### config.mk
export PLATFORM = asap7
export DESIGN_NAME = mem_stage_dmem_ctrl
export DESIGN_NICKNAME = d
export VERILOG_FILES = /design/src/rtl/mem_pkg.sv /design/src/rtl/mem_load_align.sv /design/src/rtl/mem_stage_dmem_ctrl.sv
export SDC_FILE = /design/constraint.sdc
export NUM_CORES = 1
export LEC_CHECK = 0
export BUFFER_PORTS_ARGS = -buffer_cell BUFx2_ASAP7_75t_R
export CAP_MARGIN = 20
export CORE_ASPECT_RATIO = 0.75
export CORE_MARGIN = 2
export CORE_UTILIZATION = 53
export CORNER = TC
export DETAILED_ROUTE_END_ITERATION = 7
export HOLD_SLACK_MARGIN = 8.0
export PLACE_DENSITY = 0.87
export SYNTH_ARGS = -nofsm -noshare
export SYNTH_HDL_FRONTEND = slang
export SYNTH_SLANG_ARGS = --single-unit
### constraint.sdc
# times in ps, capacitances in fF
create_clock -name CLK -period 420 [get_ports CLK]
set_input_delay 42 -clock CLK [delete_from_list [all_inputs] [get_ports CLK]]
set_output_delay 42 -clock CLK [all_outputs]
set_load 2 [all_outputs]
### src/rtl/mem_pkg.sv
// Shared definitions for the memory-stage data-memory controller:
// funct3 access codes, FSM state encoding and access-size decoding.
package mem_pkg;

    // Load/store funct3 encodings
    localparam logic [2:0] FUNCT3_LB  = 3'b000;
    localparam logic [2:0] FUNCT3_LH  = 3'b001;
    localparam logic [2:0] FUNCT3_LW  = 3'b010;
    localparam logic [2:0] FUNCT3_LBU = 3'b100;
    localparam logic [2:0] FUNCT3_LHU = 3'b101;
    localparam logic [2:0] FUNCT3_SB  = 3'b000;
    localparam logic [2:0] FUNCT3_SH  = 3'b001;
    localparam logic [2:0] FUNCT3_SW  = 3'b010;

    // Controller FSM encoding (kept as plain constants for legacy tools)
    localparam logic [1:0] ST_IDLE = 2'b00;
    localparam logic [1:0] ST_WAIT = 2'b01;
    localparam logic [1:0] ST_DONE = 2'b10;

    typedef enum logic [1:0] {
        SZ_BYTE = 2'b00,
        SZ_HALF = 2'b01,
        SZ_WORD = 2'b10
    } acc_size_e;

    // Size is carried in funct3[1:0]; the unused codes 011/110/111 fall to word.
    function automatic acc_size_e size_of(input logic [2:0] funct3);
        case (funct3[1:0])
            2'b00:   size_of = SZ_BYTE;
            2'b01:   size_of = SZ_HALF;
            default: size_of = SZ_WORD;
        endcase
    endfunction

endpackage

### src/rtl/mem_load_align.sv
// Load alignment: picks the addressed byte/halfword out of the bus word
// and sign- or zero-extends it to 32 bits. Purely combinational.
module mem_load_align
    import mem_pkg::*;
(
    input  logic [31:0] rdata_i,
    input  logic [1:0]  off_i,
    input  logic [2:0]  funct3_i,
    output logic [31:0] data_o
);

    logic [7:0]  byte_sel;
    logic [15:0] half_sel;

    // Halfword selection only looks at off[1]; off[0] of a halfword is ignored.
    assign byte_sel = rdata_i[{off_i, 3'b000} +: 8];
    assign half_sel = rdata_i[{off_i[1], 4'b0000} +: 16];

    // Extend the selected lane by size; funct3[2] marks the unsigned forms
    always_comb begin
        // NOTE: every output gets a value before the case so no path can infer a latch.
        data_o = rdata_i;
        case (size_of(funct3_i))
            SZ_BYTE: data_o = funct3_i[2] ? {24'h0, byte_sel}
                                          : {{24{byte_sel[7]}}, byte_sel};
            SZ_HALF: data_o = funct3_i[2] ? {16'h0, half_sel}
                                          : {{16{half_sel[15]}}, half_sel};
            default: data_o = rdata_i;
        endcase
    end

endmodule

### src/rtl/mem_stage_dmem_ctrl.sv
// Memory-stage controller: issues one req/ack data-memory access per load
// or store, stalls the pipeline until it completes, steers store lanes and
// extends load data for MEM/WB. A wait counter bounds the ACK wait and
// reports a bus error on expiry.
// Optional build macro MEM_MISALIGN_TRAP_EN: misaligned half/word accesses
// are trapped (never issued) and flagged on OUT_MISALIGN.
module mem_stage_dmem_ctrl
    import mem_pkg::*;
#(
    parameter int ACK_TIMEOUT = 64,
    parameter int CNT_WIDTH   = 7
)(
    input  logic        CLK,
    input  logic        RESET,
    input  logic [31:0] IN_ALU_RESULT,
    input  logic [31:0] IN_RS2_DATA,
    input  logic [2:0]  IN_FUNCT3,
    input  logic        IN_MEM_READ,
    input  logic        IN_MEM_WRITE,
    output logic        DMEM_REQ,
    output logic        DMEM_WE,
    output logic [31:0] DMEM_ADDR,
    output logic [31:0] DMEM_WDATA,
    output logic [3:0]  DMEM_BE,
    input  logic [31:0] DMEM_RDATA,
    input  logic        DMEM_ACK,
    output logic [31:0] OUT_DMEM_OUT,
    output logic        OUT_STALL,
    output logic        OUT_BUS_ERR,
    output logic        OUT_MISALIGN
);

    localparam logic [CNT_WIDTH-1:0] CNT_LAST = CNT_WIDTH'(ACK_TIMEOUT - 1);

    logic [1:0]           state_q, state_d;
    logic [CNT_WIDTH-1:0] cnt_q, cnt_d;
    logic                 req_q, req_d;
    logic                 we_q, we_d;
    logic [31:0]          addr_q, addr_d;
    logic [31:0]          wdata_q, wdata_d;
    logic [3:0]           be_q, be_d;
    logic [1:0]           off_q, off_d;
    logic [2:0]           funct3_q, funct3_d;
    logic [31:0]          dout_q, dout_d;
    logic                 bus_err_q, bus_err_d;

    logic                 access;
    logic                 misalign_det;
    acc_size_e            in_size;
    logic [1:0]           in_off;
    logic [3:0]           st_be;
    logic [31:0]          st_wdata;
    logic [31:0]          load_data;

    assign access  = IN_MEM_READ | IN_MEM_WRITE;
    assign in_size = size_of(IN_FUNCT3);
    assign in_off  = IN_ALU_RESULT[1:0];

`ifdef MEM_MISALIGN_TRAP_EN
    logic misalign_q;

    assign misalign_det = ((in_size == SZ_HALF) && in_off[0]) ||
                          ((in_size == SZ_WORD) && (in_off != 2'b00));

    // Misalign flag pulses in the DONE cycle that follows a trapped access
    always_ff @(posedge CLK or posedge RESET) begin
        if (RESET) misalign_q <= 1'b0;
        else       misalign_q <= (state_q == ST_IDLE) && access && misalign_det;
    end

    assign OUT_MISALIGN = misalign_q;
`else
    assign misalign_det = 1'b0;
    assign OUT_MISALIGN = 1'b0;
`endif

    // Store lane steering: replicate data across lanes, enable addressed bytes
    always_comb begin
        st_be    = 4'b1111;
        st_wdata = IN_RS2_DATA;
        case (in_size)
            SZ_BYTE: begin
                st_be    = 4'b0001 << in_off;
                st_wdata = {4{IN_RS2_DATA[7:0]}};
            end
            SZ_HALF: begin
                st_be    = 4'b0011 << {in_off[1], 1'b0};
                st_wdata = {2{IN_RS2_DATA[15:0]}};
            end
            default: ;
        endcase
    end

    mem_load_align u_load_align (
        .rdata_i  (DMEM_RDATA),
        .off_i    (off_q),
        .funct3_i (funct3_q),
        .data_o   (load_data)
    );

    // FSM next state: issue from IDLE, wait for ACK or timeout, one DONE cycle
    always_comb begin
        state_d   = state_q;
        cnt_d     = cnt_q;
        req_d     = req_q;
        we_d      = we_q;
        addr_d    = addr_q;
        wdata_d   = wdata_q;
        be_d      = be_q;
        off_d     = off_q;
        funct3_d  = funct3_q;
        dout_d    = dout_q;
        bus_err_d = 1'b0;
        case (state_q)
            ST_IDLE: begin
                if (access) begin
                    if (misalign_det) begin
                        dout_d  = 32'h0;
                        state_d = ST_DONE;
                    end else begin
                        req_d    = 1'b1;
                        we_d     = IN_MEM_WRITE;
                        addr_d   = {IN_ALU_RESULT[31:2], 2'b00};
                        be_d     = IN_MEM_WRITE ? st_be : 4'b1111;
                        wdata_d  = IN_MEM_WRITE ? st_wdata : wdata_q;
                        off_d    = in_off;
                        funct3_d = IN_FUNCT3;
                        cnt_d    = '0;
                        state_d  = ST_WAIT;
                    end
                end
            end
            ST_WAIT: begin
                // ACK is tested first so it wins over a coincident timeout
                if (DMEM_ACK) begin
                    req_d   = 1'b0;
                    if (!we_q) dout_d = load_data;
                    state_d = ST_DONE;
                end else if (cnt_q == CNT_LAST) begin
                    req_d     = 1'b0;
                    dout_d    = 32'h0;
                    bus_err_d = 1'b1;
                    state_d   = ST_DONE;
                end else begin
                    cnt_d = cnt_q + CNT_WIDTH'(1);
                end
            end
            ST_DONE: state_d = ST_IDLE;
            default: state_d = ST_IDLE;
        endcase
    end

    // State and bus registers; async reset also drops an in-flight request
    always_ff @(posedge CLK or posedge RESET) begin
        if (RESET) begin
            state_q   <= ST_IDLE;
            cnt_q     <= '0;
            req_q     <= 1'b0;
            we_q      <= 1'b0;
            addr_q    <= 32'h0;
            wdata_q   <= 32'h0;
            be_q      <= 4'h0;
            off_q     <= 2'b00;
            funct3_q  <= 3'b000;
            dout_q    <= 32'h0;
            bus_err_q <= 1'b0;
        end else begin
            // NOTE: non-blocking assignments so every register samples pre-edge values.
            state_q   <= state_d;
            cnt_q     <= cnt_d;
            req_q     <= req_d;
            we_q      <= we_d;
            addr_q    <= addr_d;
            wdata_q   <= wdata_d;
            be_q      <= be_d;
            off_q     <= off_d;
            funct3_q  <= funct3_d;
            dout_q    <= dout_d;
            bus_err_q <= bus_err_d;
        end
    end

    assign DMEM_REQ     = req_q;
    assign DMEM_WE      = we_q;
    assign DMEM_ADDR    = addr_q;
    assign DMEM_WDATA   = wdata_q;
    assign DMEM_BE      = be_q;
    assign OUT_DMEM_OUT = dout_q;
    assign OUT_BUS_ERR  = bus_err_q;
    assign OUT_STALL    = (state_q == ST_WAIT) || ((state_q == ST_IDLE) && access);

endmodule

==> qor.yml, run 1 <==
run_status:
  outcome: "finished, final reports clean"
worst_setup_path:
  cp-end-kind: "output port"
  startpoint: "state_q[0]"
  r2r-end: "OUT_DMEM_OUT[16]"
  r2r-start: "cnt_q[0]"
  cp.arrival_ps: 321
  timing.critical_path.to: "OUT_STALL"
  r2r_slack_ps: 79
  worstPathRequired_ps: 378
  critPathLaunchType: "register"
  r2r_cells: 5
  cp_max_fo: 27
  worstSetupPathType: "reg2out"
power_and_ir_drop:
  peakVddDrop_v: 0.00565
  seqPwrFrac_pct: 33.7
  p_int_mw: 1.18
  p_comb_share_pct: 46.3
  power_switching_uw: 658
  clock_power_share_pct: 20.0
  p_leak_nw: 84.0
  swShare_pct: 35.7
  power_density_nw_per_um2: 15400
timing:
  skew_ps: 5.20
  fin_crit_ps: 363
  setup_viol: 0
  fin_crit_sh_pct: 86.4
  rsz0062_at_grt: "no"
  worst_slew_pin_slew_ps: 184
  finalHoldViolations: 0
  slew_violations: 0
  relSlewSlack_pct: 42.5
  fmax_ghz: 2.76
  fin_setup_tns_ps: 0
global_routing:
  grt_util_all_layers_pct: 10.3
  grt_pass1_wl_um: 3680
  grt_max_degree: 56
  grt_overflow_total: 0
  first_global_vias: 6878
synthesis:
  yosysMostFrequentCell: "INVx1"
  syn_inst: 605
  syn_avg_cell_area_um2: 0.141
  synthTopCellsByCount: "INVx1 (125), DFFASRHQNx1 (115), OA21x2 (66)"
  ys_ff_latch: 115
  synth_ff_type: "DFFASRHQNx1"
  synth_top_area_cell: "DFFASRHQNx1"
  syn-cell-area_um2: 85.3
  ys_seq_area_share_pct: 51.1
  yosysUniqueCellTypes: 26
  synth_top_area_share_pct: 51.1
  yosys_warnings: 1
  netlist_top_cells_area: "DFFASRHQNx1 (51%), OA21x2 (7.9%), INVx1 (6.4%)"
  ys_async_sr_fraction_pct: 100
placement:
  port_buffers: 205
  dpl.hpwl_um: 1720
  gp_congestion: 0.565
  placed_area_um2: 106
clocking:
  ctsResizeCount: 0
  cts_sinks: 115
  cts_buffer_depth: 2
  numCtsBuffers: 17
  cts_tree: "done"
  htreeDepth: 4
  clkLatencyLatePin_ps: 82
  clk_pin_slew_ps: 14
  root_buffer: "BUFx4"
finish:
  nets: 1139
  post_route_cells_drive_above_1_share_pct: 49.0
  postLayoutCellArea_um2: 119
  syn_to_final_growth_pct: 39.9
  antennaDiodeCount: 0
  final_core_util_pct: 75.8
route:
  ant_nets: 0
  wl_per_cell_um: 2.15
  m4RoutedLength_um: 410
  via_per_inst: 6.66
  drt-m2-wl_um: 723
  wl_m3_um: 1140
  drt_first_pass_iters: 4
  routed_wl_um: 2420
  drt_iter0_markers: 167
  vias: 7505
  route.detailed.drc: 0
floorplan:
  fp.dieH_um: 15.0
  die-width_um: 18.7
  start_util_pct: 54.2
  rows: 40
  io_pins: 209
  core_um2: 157
  die-area_um2: 280
run:
  max-cap-violations: 0
hold_path:
  hp-class: "in2reg"
cell type report:
class                      instances  area [um^2]
clock buffer                      25         4.68
clock inverter                     6        0.481
fill                             740         38.1
inverter                         125         5.50
multi-input combinational        329         33.4
sequential                       115         43.6
tap                               80         2.33
tie                              118         5.16
timing repair buffer             329         24.2
flip-flops by register name, indices dropped and copies added, names as in the netlist:
register      flops
DMEM_ADDR        30
DMEM_BE           4
DMEM_REQ          1
DMEM_WDATA       32
DMEM_WE           1
OUT_BUS_ERR       1
OUT_DMEM_OUT     32
cnt_q             7
funct3_q          3
off_q             2
state_q           2
worst max-delay path, stage by stage (launching register included):
cell,delay [ps]
DFFASRHQNx1,73
AND2x2,37
OA21x2,63
OR2x2,41
BUFx2,22
metal layers:
| metal | GRT usage [%] | share of wire, % | up-vias |
|---|---|---|---|
| M7 | 0 | 0 | - |
| M6 | 0 | 0 | 0 |
| M5 | 4.06 | 6.2 | 2 |
| M4 | 5.73 | 17 | 150 |
| M3 | 20.1 | 47 | 758 |
| M2 | 21.0 | 30 | 3875 |
| M1 | - | - | 2720 |
worst min-delay path by stage:
stage                    from         endpoint  slack [ps]  cells after the start
3_5_place_dp   DMEM_WDATA[16]   DMEM_WDATA[16]          58                      1
5_1_grt              DMEM_ACK       state_q[1]           9                      3
6_report        DMEM_RDATA[5]  OUT_DMEM_OUT[5]          12                      3
2_1_floorplan    IN_FUNCT3[2]      funct3_q[2]          48                      2
3_3_place_gp         DMEM_REQ         DMEM_REQ          57                      1
4_1_cts         DMEM_RDATA[4]  OUT_DMEM_OUT[4]           9                      3
cells by family after synthesis:
family	after synthesis	synth area share, %
DFF	115	51.1
and+or+nand+nor	129	13.6
other	2	0.103
AOI/OAI and AO/OA	200	25.6
buffers and inverters	159	9.65
timing repair:
item,CTS,global route
endpoints found under the hold margin,151,1
setup buffers,0,0
hold buffers,116,1
per-stage QoR:
step / std cells / setup slack [ps] / total power [mW] / hold WS (ps)
floorplan: 721 / 70.3 / 1.22 / 47.9
global placement: 979 / 93.0 / 1.44 / 57.0
detailed placement: 979 / 87.3 / 1.45 / 57.9
CTS: 1126 / 52.1 / 1.84 / 9.04
global route: 1127 / 39.8 / 1.90 / 8.57
finish: 1127 / 57.1 / 1.84 / 12.4
cell usage in the layout (no fill, tap or decap), types with 5 or more instances in the layout:
master	instances
AO221x1	18
AND2x2	18
AO21x1	55
AO22x1	14
DFFASRHQNx1	115
BUFx2	324
INVx1	124
AND3x1	8
AOI21x1	13
BUFx10	20
NAND2x1	26
TIEHIx1	115
OA21x2	66
AO222x2	5
BUFx3	5
NOR2x1	24
OR2x2	43
OA211x2	18
OAI21x1	6
power groups by stage:
| stage | clock [mW] | combinational, mW | sequential [mW] |
|---|---|---|---|
| floorplan | 0 | 0.607 | 0.612 |
| global placement | 0 | 0.818 | 0.621 |
| detailed placement | 0 | 0.826 | 0.623 |
| CTS | 0.370 | 0.848 | 0.618 |
| global route | 0.381 | 0.894 | 0.627 |
| finish | 0.368 | 0.852 | 0.619 |
No activity file was read; power rests on OpenSTA's default activity.
==> run 2, diff against run 1 <==
--- a/config.mk
+++ b/config.mk
@@ -5,7 +5,7 @@
 export SDC_FILE = /design/constraint.sdc
 export NUM_CORES = 1
 export LEC_CHECK = 0
-export BUFFER_PORTS_ARGS = -buffer_cell BUFx2_ASAP7_75t_R
+export BUFFER_PORTS_ARGS = -buffer_cell BUFx3_ASAP7_75t_R
 export CAP_MARGIN = 20
 export CORE_ASPECT_RATIO = 0.75
 export CORE_MARGIN = 2
==> qor.yml, run 2 (synthesis results as in run 1) <==
clocking:
  clk_pin_slew_ps: 15
  cts_sinks: 115
  htreeDepth: 4
  root_buffer: "BUFx4"
  ctsResizeCount: 0
  cts_tree: "done"
  clkLatencyLatePin_ps: 83
  numCtsBuffers: 17
  cts_buffer_depth: 2
route:
  m4RoutedLength_um: 434
  routed_wl_um: 2420
  drt_first_pass_iters: 4
  ant_nets: 0
  wl_m3_um: 1110
  drt_iter0_markers: 225
  drt-m2-wl_um: 715
  route.detailed.drc: 0
  wl_per_cell_um: 2.13
  via_per_inst: 6.56
  vias: 7434
timing:
  worst_slew_pin_slew_ps: 198
  fin_crit_ps: 358
  fmax_ghz: 2.79
  rsz0062_at_grt: "no"
  fin_crit_sh_pct: 85.3
  fin_setup_tns_ps: 0
  finalHoldViolations: 0
  setup_viol: 0
  skew_ps: 4.77
  slew_violations: 0
  relSlewSlack_pct: 38.2
  setup_ws_ps: 61.5
floorplan:
  rows: 40
  io_pins: 209
  die-area_um2: 280
  core_um2: 157
  die-width_um: 18.7
  fp.dieH_um: 15.0
  start_util_pct: 54.2
power_and_ir_drop:
  p_leak_nw: 91.6
  peakVddDrop_v: 0.00593
  power_density_nw_per_um2: 15400
worst_setup_path:
  cp-end-kind: "output port"
  r2r_slack_ps: 81
  cp.arrival_ps: 316
  critPathLaunchType: "register"
  worstSetupPathType: "reg2out"
  cp_max_fo: 23
  worstPathRequired_ps: 378
finish:
  final_core_util_pct: 77.9
  final_common_cell: "BUFx3"
  final_cell_mix: "BUFx3 (210), INVx1 (124), BUFx2 (123)"
  nets: 1145
  syn_to_final_growth_pct: 43.7
  post_route_cells_drive_above_1_share_pct: 49.3
  antennaDiodeCount: 0
  final_cells: 1134
placement:
  gp_congestion: 0.571
  dpl.hpwl_um: 1730
  port_buffers: 205
  post-place-cells: 979
  pre_cts_ws_ps: 89.2
global_routing:
  grt_pass1_wl_um: 3730
  first_global_vias: 6954
  grt_overflow_total: 0
  grt_util_all_layers_pct: 10.4
  grt_max_degree: 55
run_status:
  outcome: "finished, final reports clean"
run:
  max-cap-violations: 0
hold_path:
  hp-class: "in2reg"
run 2: cell types whose count changed in the layout (fill, tap and decap cells not counted):
| cell | change |
|---|---|
| BUFx10 | -2 |
| BUFx2 | -201 |
| BUFx3 | +205 |
| INVx3 | +4 |
| INVx4 | -1 |
| INVx5 | +1 |
| INVx6 | +1 |
run 2: where the power goes:
| group | internal, mW | switching (mW) |
|---|---|---|
| clock | 0.213 | 0.146 |
| sequential | 0.538 | 0.0814 |
| combinational | 0.468 | 0.440 |
| total | 1.22 | 0.668 |
run 2: repair_timing:
item | in CTS | in global routing
endpoints found under the hold margin | 154 | 1
endpoints found under the setup margin | 0 | 0
setup buffers | 0 | 0
hold buffers | 122 | 1
run 2: layer usage:
metal  track usage, %  vias up  part of all wire [%]
M3               19.6      700                    46
M2               21.5     3854                    30
M5               4.36        0                   6.4
M1                  -     2733                     -
M4               6.19      147                    18
M6                  0        0                     0
M7                  0        -                     0
run 2: through the flow:
step           hold slack [ps]  total power [mW]  instance area, um^2
2_1_floorplan             47.9              1.22                 90.4
3_3_place_gp              57.0              1.50                  109
3_5_place_dp              57.9              1.51                  109
4_1_cts                   8.11              1.89                  123
5_1_grt                   8.05              1.95                  123
6_report                  12.3              1.89                  123
run 2: final cells by class:
cell class / instances / area (um^2)
inverter: 125 / 5.50
sequential: 115 / 43.6
fill: 675 / 34.8
clock buffer: 21 / 4.13
tie: 118 / 5.16
clock inverter: 11 / 0.904
multi-input combinational: 329 / 33.4
timing repair buffer: 335 / 27.6
tap: 80 / 2.33
run 2: worst paths after layout:
kind                                start  depth (start not counted)          endpoint
min in group asynchronous           RESET                          4     DMEM_ADDR[24]
hold reg to reg            DMEM_WDATA[17]                          1    DMEM_WDATA[17]
setup / recovery               state_q[0]                          4         OUT_STALL
max in group asynchronous           RESET                          5  OUT_DMEM_OUT[18]
hold / removal             IN_RS2_DATA[5]                          5     DMEM_WDATA[5]
setup reg to reg                 cnt_q[0]                          5  OUT_DMEM_OUT[23]
run 2: critical path: stages (launching register included):
cell	delay [ps]
DFFASRHQNx1	73
AND2x2	37
OA21x2	61
OR2x2	40
BUFx3	20
==> run 3, diff against run 2 <==
--- a/config.mk
+++ b/config.mk
@@ -9,11 +9,11 @@
 export CAP_MARGIN = 20
 export CORE_ASPECT_RATIO = 0.75
 export CORE_MARGIN = 2
-export CORE_UTILIZATION = 53
+export CORE_UTILIZATION = 35
 export CORNER = TC
 export DETAILED_ROUTE_END_ITERATION = 7
 export HOLD_SLACK_MARGIN = 8.0
-export PLACE_DENSITY = 0.87
+export PLACE_DENSITY = 0.63
 export SYNTH_ARGS = -nofsm -noshare
 export SYNTH_HDL_FRONTEND = slang
 export SYNTH_SLANG_ARGS = --single-unit
==> constraint.sdc (replaced) <==
# times in ps, capacitances in fF
create_clock -name CLK -period 420 [get_ports CLK]
set_input_delay 42 -clock CLK [delete_from_list [all_inputs] [get_ports CLK]]
set_output_delay 42 -clock CLK [all_outputs]
set_load 1 [all_outputs]
==> qor.yml, run 3 (synthesis results as in run 1) <==
worst_setup_path:
  r2r_cells: 5
  r2r_slack_ps: 82
  worstSetupPathType: "reg2out"
  cp.arrival_ps: 317
  cp_max_fo: 23
  slowest_delay_ps: 72
  r2r-end: "OUT_DMEM_OUT[21]"
  r2r-start: "cnt_q[0]"
  path_cells: "AND2x2 > OA21x2 > OR2x2 > BUFx3"
  cp-end-kind: "output port"
  critPathLaunchType: "register"
  worstPathRequired_ps: 378
  critPathSlowestCell: "DFFASRHQNx1"
finish:
  post_route_cells_drive_above_1_share_pct: 51.2
  syn_to_final_growth_pct: 48.0
  final_cell_mix: "BUFx3 (208), BUFx2 (166), INVx1 (124)"
  antennaDiodeCount: 0
  layout.area.seq_um2: 43.6
  nets: 1186
  final_common_cell: "BUFx3"
  fillers: 1238
  multi_input_area_um2: 33.4
floorplan:
  core_um2: 237
  die-width_um: 22.0
  start_util_pct: 36.0
  fp.dieH_um: 17.5
  rows: 49
  io_pins: 209
  die-area_um2: 386
route:
  route.detailed.drc: 0
  drt_first_pass_iters: 4
  routed_wl_um: 2550
  ant_nets: 0
  m4RoutedLength_um: 344
  drt_iter0_markers: 301
  wl_m3_um: 1110
  drt-m2-wl_um: 928
  via_per_inst: 6.33
  wl_per_cell_um: 2.14
  vias: 7553
clocking:
  cts_tree: "done"
  numCtsBuffers: 17
  cts_buffer_depth: 2
  clkLatencyLatePin_ps: 86
  cts_sinks: 115
  htreeDepth: 4
  clk_pin_slew_ps: 15
  root_buffer: "BUFx4"
  ctsResizeCount: 0
run:
  max-cap-violations: 0
timing:
  relSlewSlack_pct: 39.1
  skew_ps: 8.40
  finalHoldViolations: 0
  fin_setup_tns_ps: 0
  slew_violations: 0
  fin_crit_ps: 359
  setup_viol: 0
  fin_crit_sh_pct: 85.5
  finalHoldWorstSlack_ps: 11.9
  fmax_ghz: 2.78
  worst_slew_pin_slew_ps: 195
  rsz0062_at_grt: "no"
hold_path:
  min_path_cells: 5
  min_to: "DMEM_WDATA[16]"
  hp-start: "IN_RS2_DATA[16]"
  hp-class: "in2reg"
power_and_ir_drop:
  power_density_nw_per_um2: 14500
  p_leak_nw: 94.3
  peakVddDrop_v: 0.00409
global_routing:
  grt_overflow_total: 0
  grt_util_all_layers_pct: 7.64
  grt_max_degree: 59
  grt_pass1_wl_um: 3700
  first_global_vias: 6719
run_status:
  outcome: "finished, final reports clean"
placement:
  dpl.hpwl_um: 1840
  gp_congestion: 0.570
  port_buffers: 205
run 3: worst max path at each step:
stage	to	depth (start not counted)	startpoint
after floorplan	DMEM_ADDR[10]	1	RESET
after global placement	OUT_DMEM_OUT[17]	5	cnt_q[0]
after detailed placement	OUT_DMEM_OUT[21]	5	cnt_q[0]
after CTS	OUT_STALL	4	state_q[0]
after global routing	OUT_STALL	4	state_q[0]
final	OUT_STALL	4	state_q[0]
run 3: repair_timing:
action	4_1_cts	5_1_grt
hold endpoints to repair	159	45
hold buffers	121	45
endpoints found under the setup margin	0	0
setup buffers	0	0
run 3: routing by layer:
metal	vias to the layer above	share of wire, %	GRT usage (%)
M7	-	0	0
M6	0	0	0
M5	0	6.7	2.91
M4	148	14	4.99
M3	515	43	13.6
M2	4075	36	16.3
M1	2815	-	-
run 3: through the flow:
stage                     total power [mW]  worst slack [ps]  std cells  utilization [%]  area (um^2)
after CTS                             1.84              63.3       1148             51.9          123
final                                 1.83              60.8       1193             53.3          126
after floorplan                       1.17              70.3        721                -         90.4
after global routing                  1.91              46.3       1193             53.3          126
after global placement                1.46              89.2        995             46.0          109
after detailed placement              1.46              87.2        995             46.0          109
run 3: layout make-up:
| cell class | count | area share [%] |
|---|---|---|
| clock buffers | 19 | 2.94 |
| clock inverters | 13 | 1.14 |
| inverters | 125 | 4.35 |
| multi-input cells | 329 | 26.5 |
| flip-flops and latches | 115 | 34.5 |
| well taps | 98 | 2.26 |
| tie cells | 118 | 4.09 |
| repair buffers | 376 | 24.3 |
run 3: where the power goes:
| part | internal (mW) | switching [mW] |
|---|---|---|
| logic | 0.470 | 0.388 |
| registers | 0.537 | 0.0801 |
| clock network | 0.199 | 0.159 |
| total | 1.21 | 0.627 |
run 3: critical path: cells and delay by family (launching register included):
| kind | cells | cell delay [ps] |
|---|---|---|
| and+or+nand+nor | 2 | 76 |
| AOI/OAI and AO/OA | 1 | 60 |
| buffers and inverters | 1 | 18 |
| DFF | 1 | 72 |
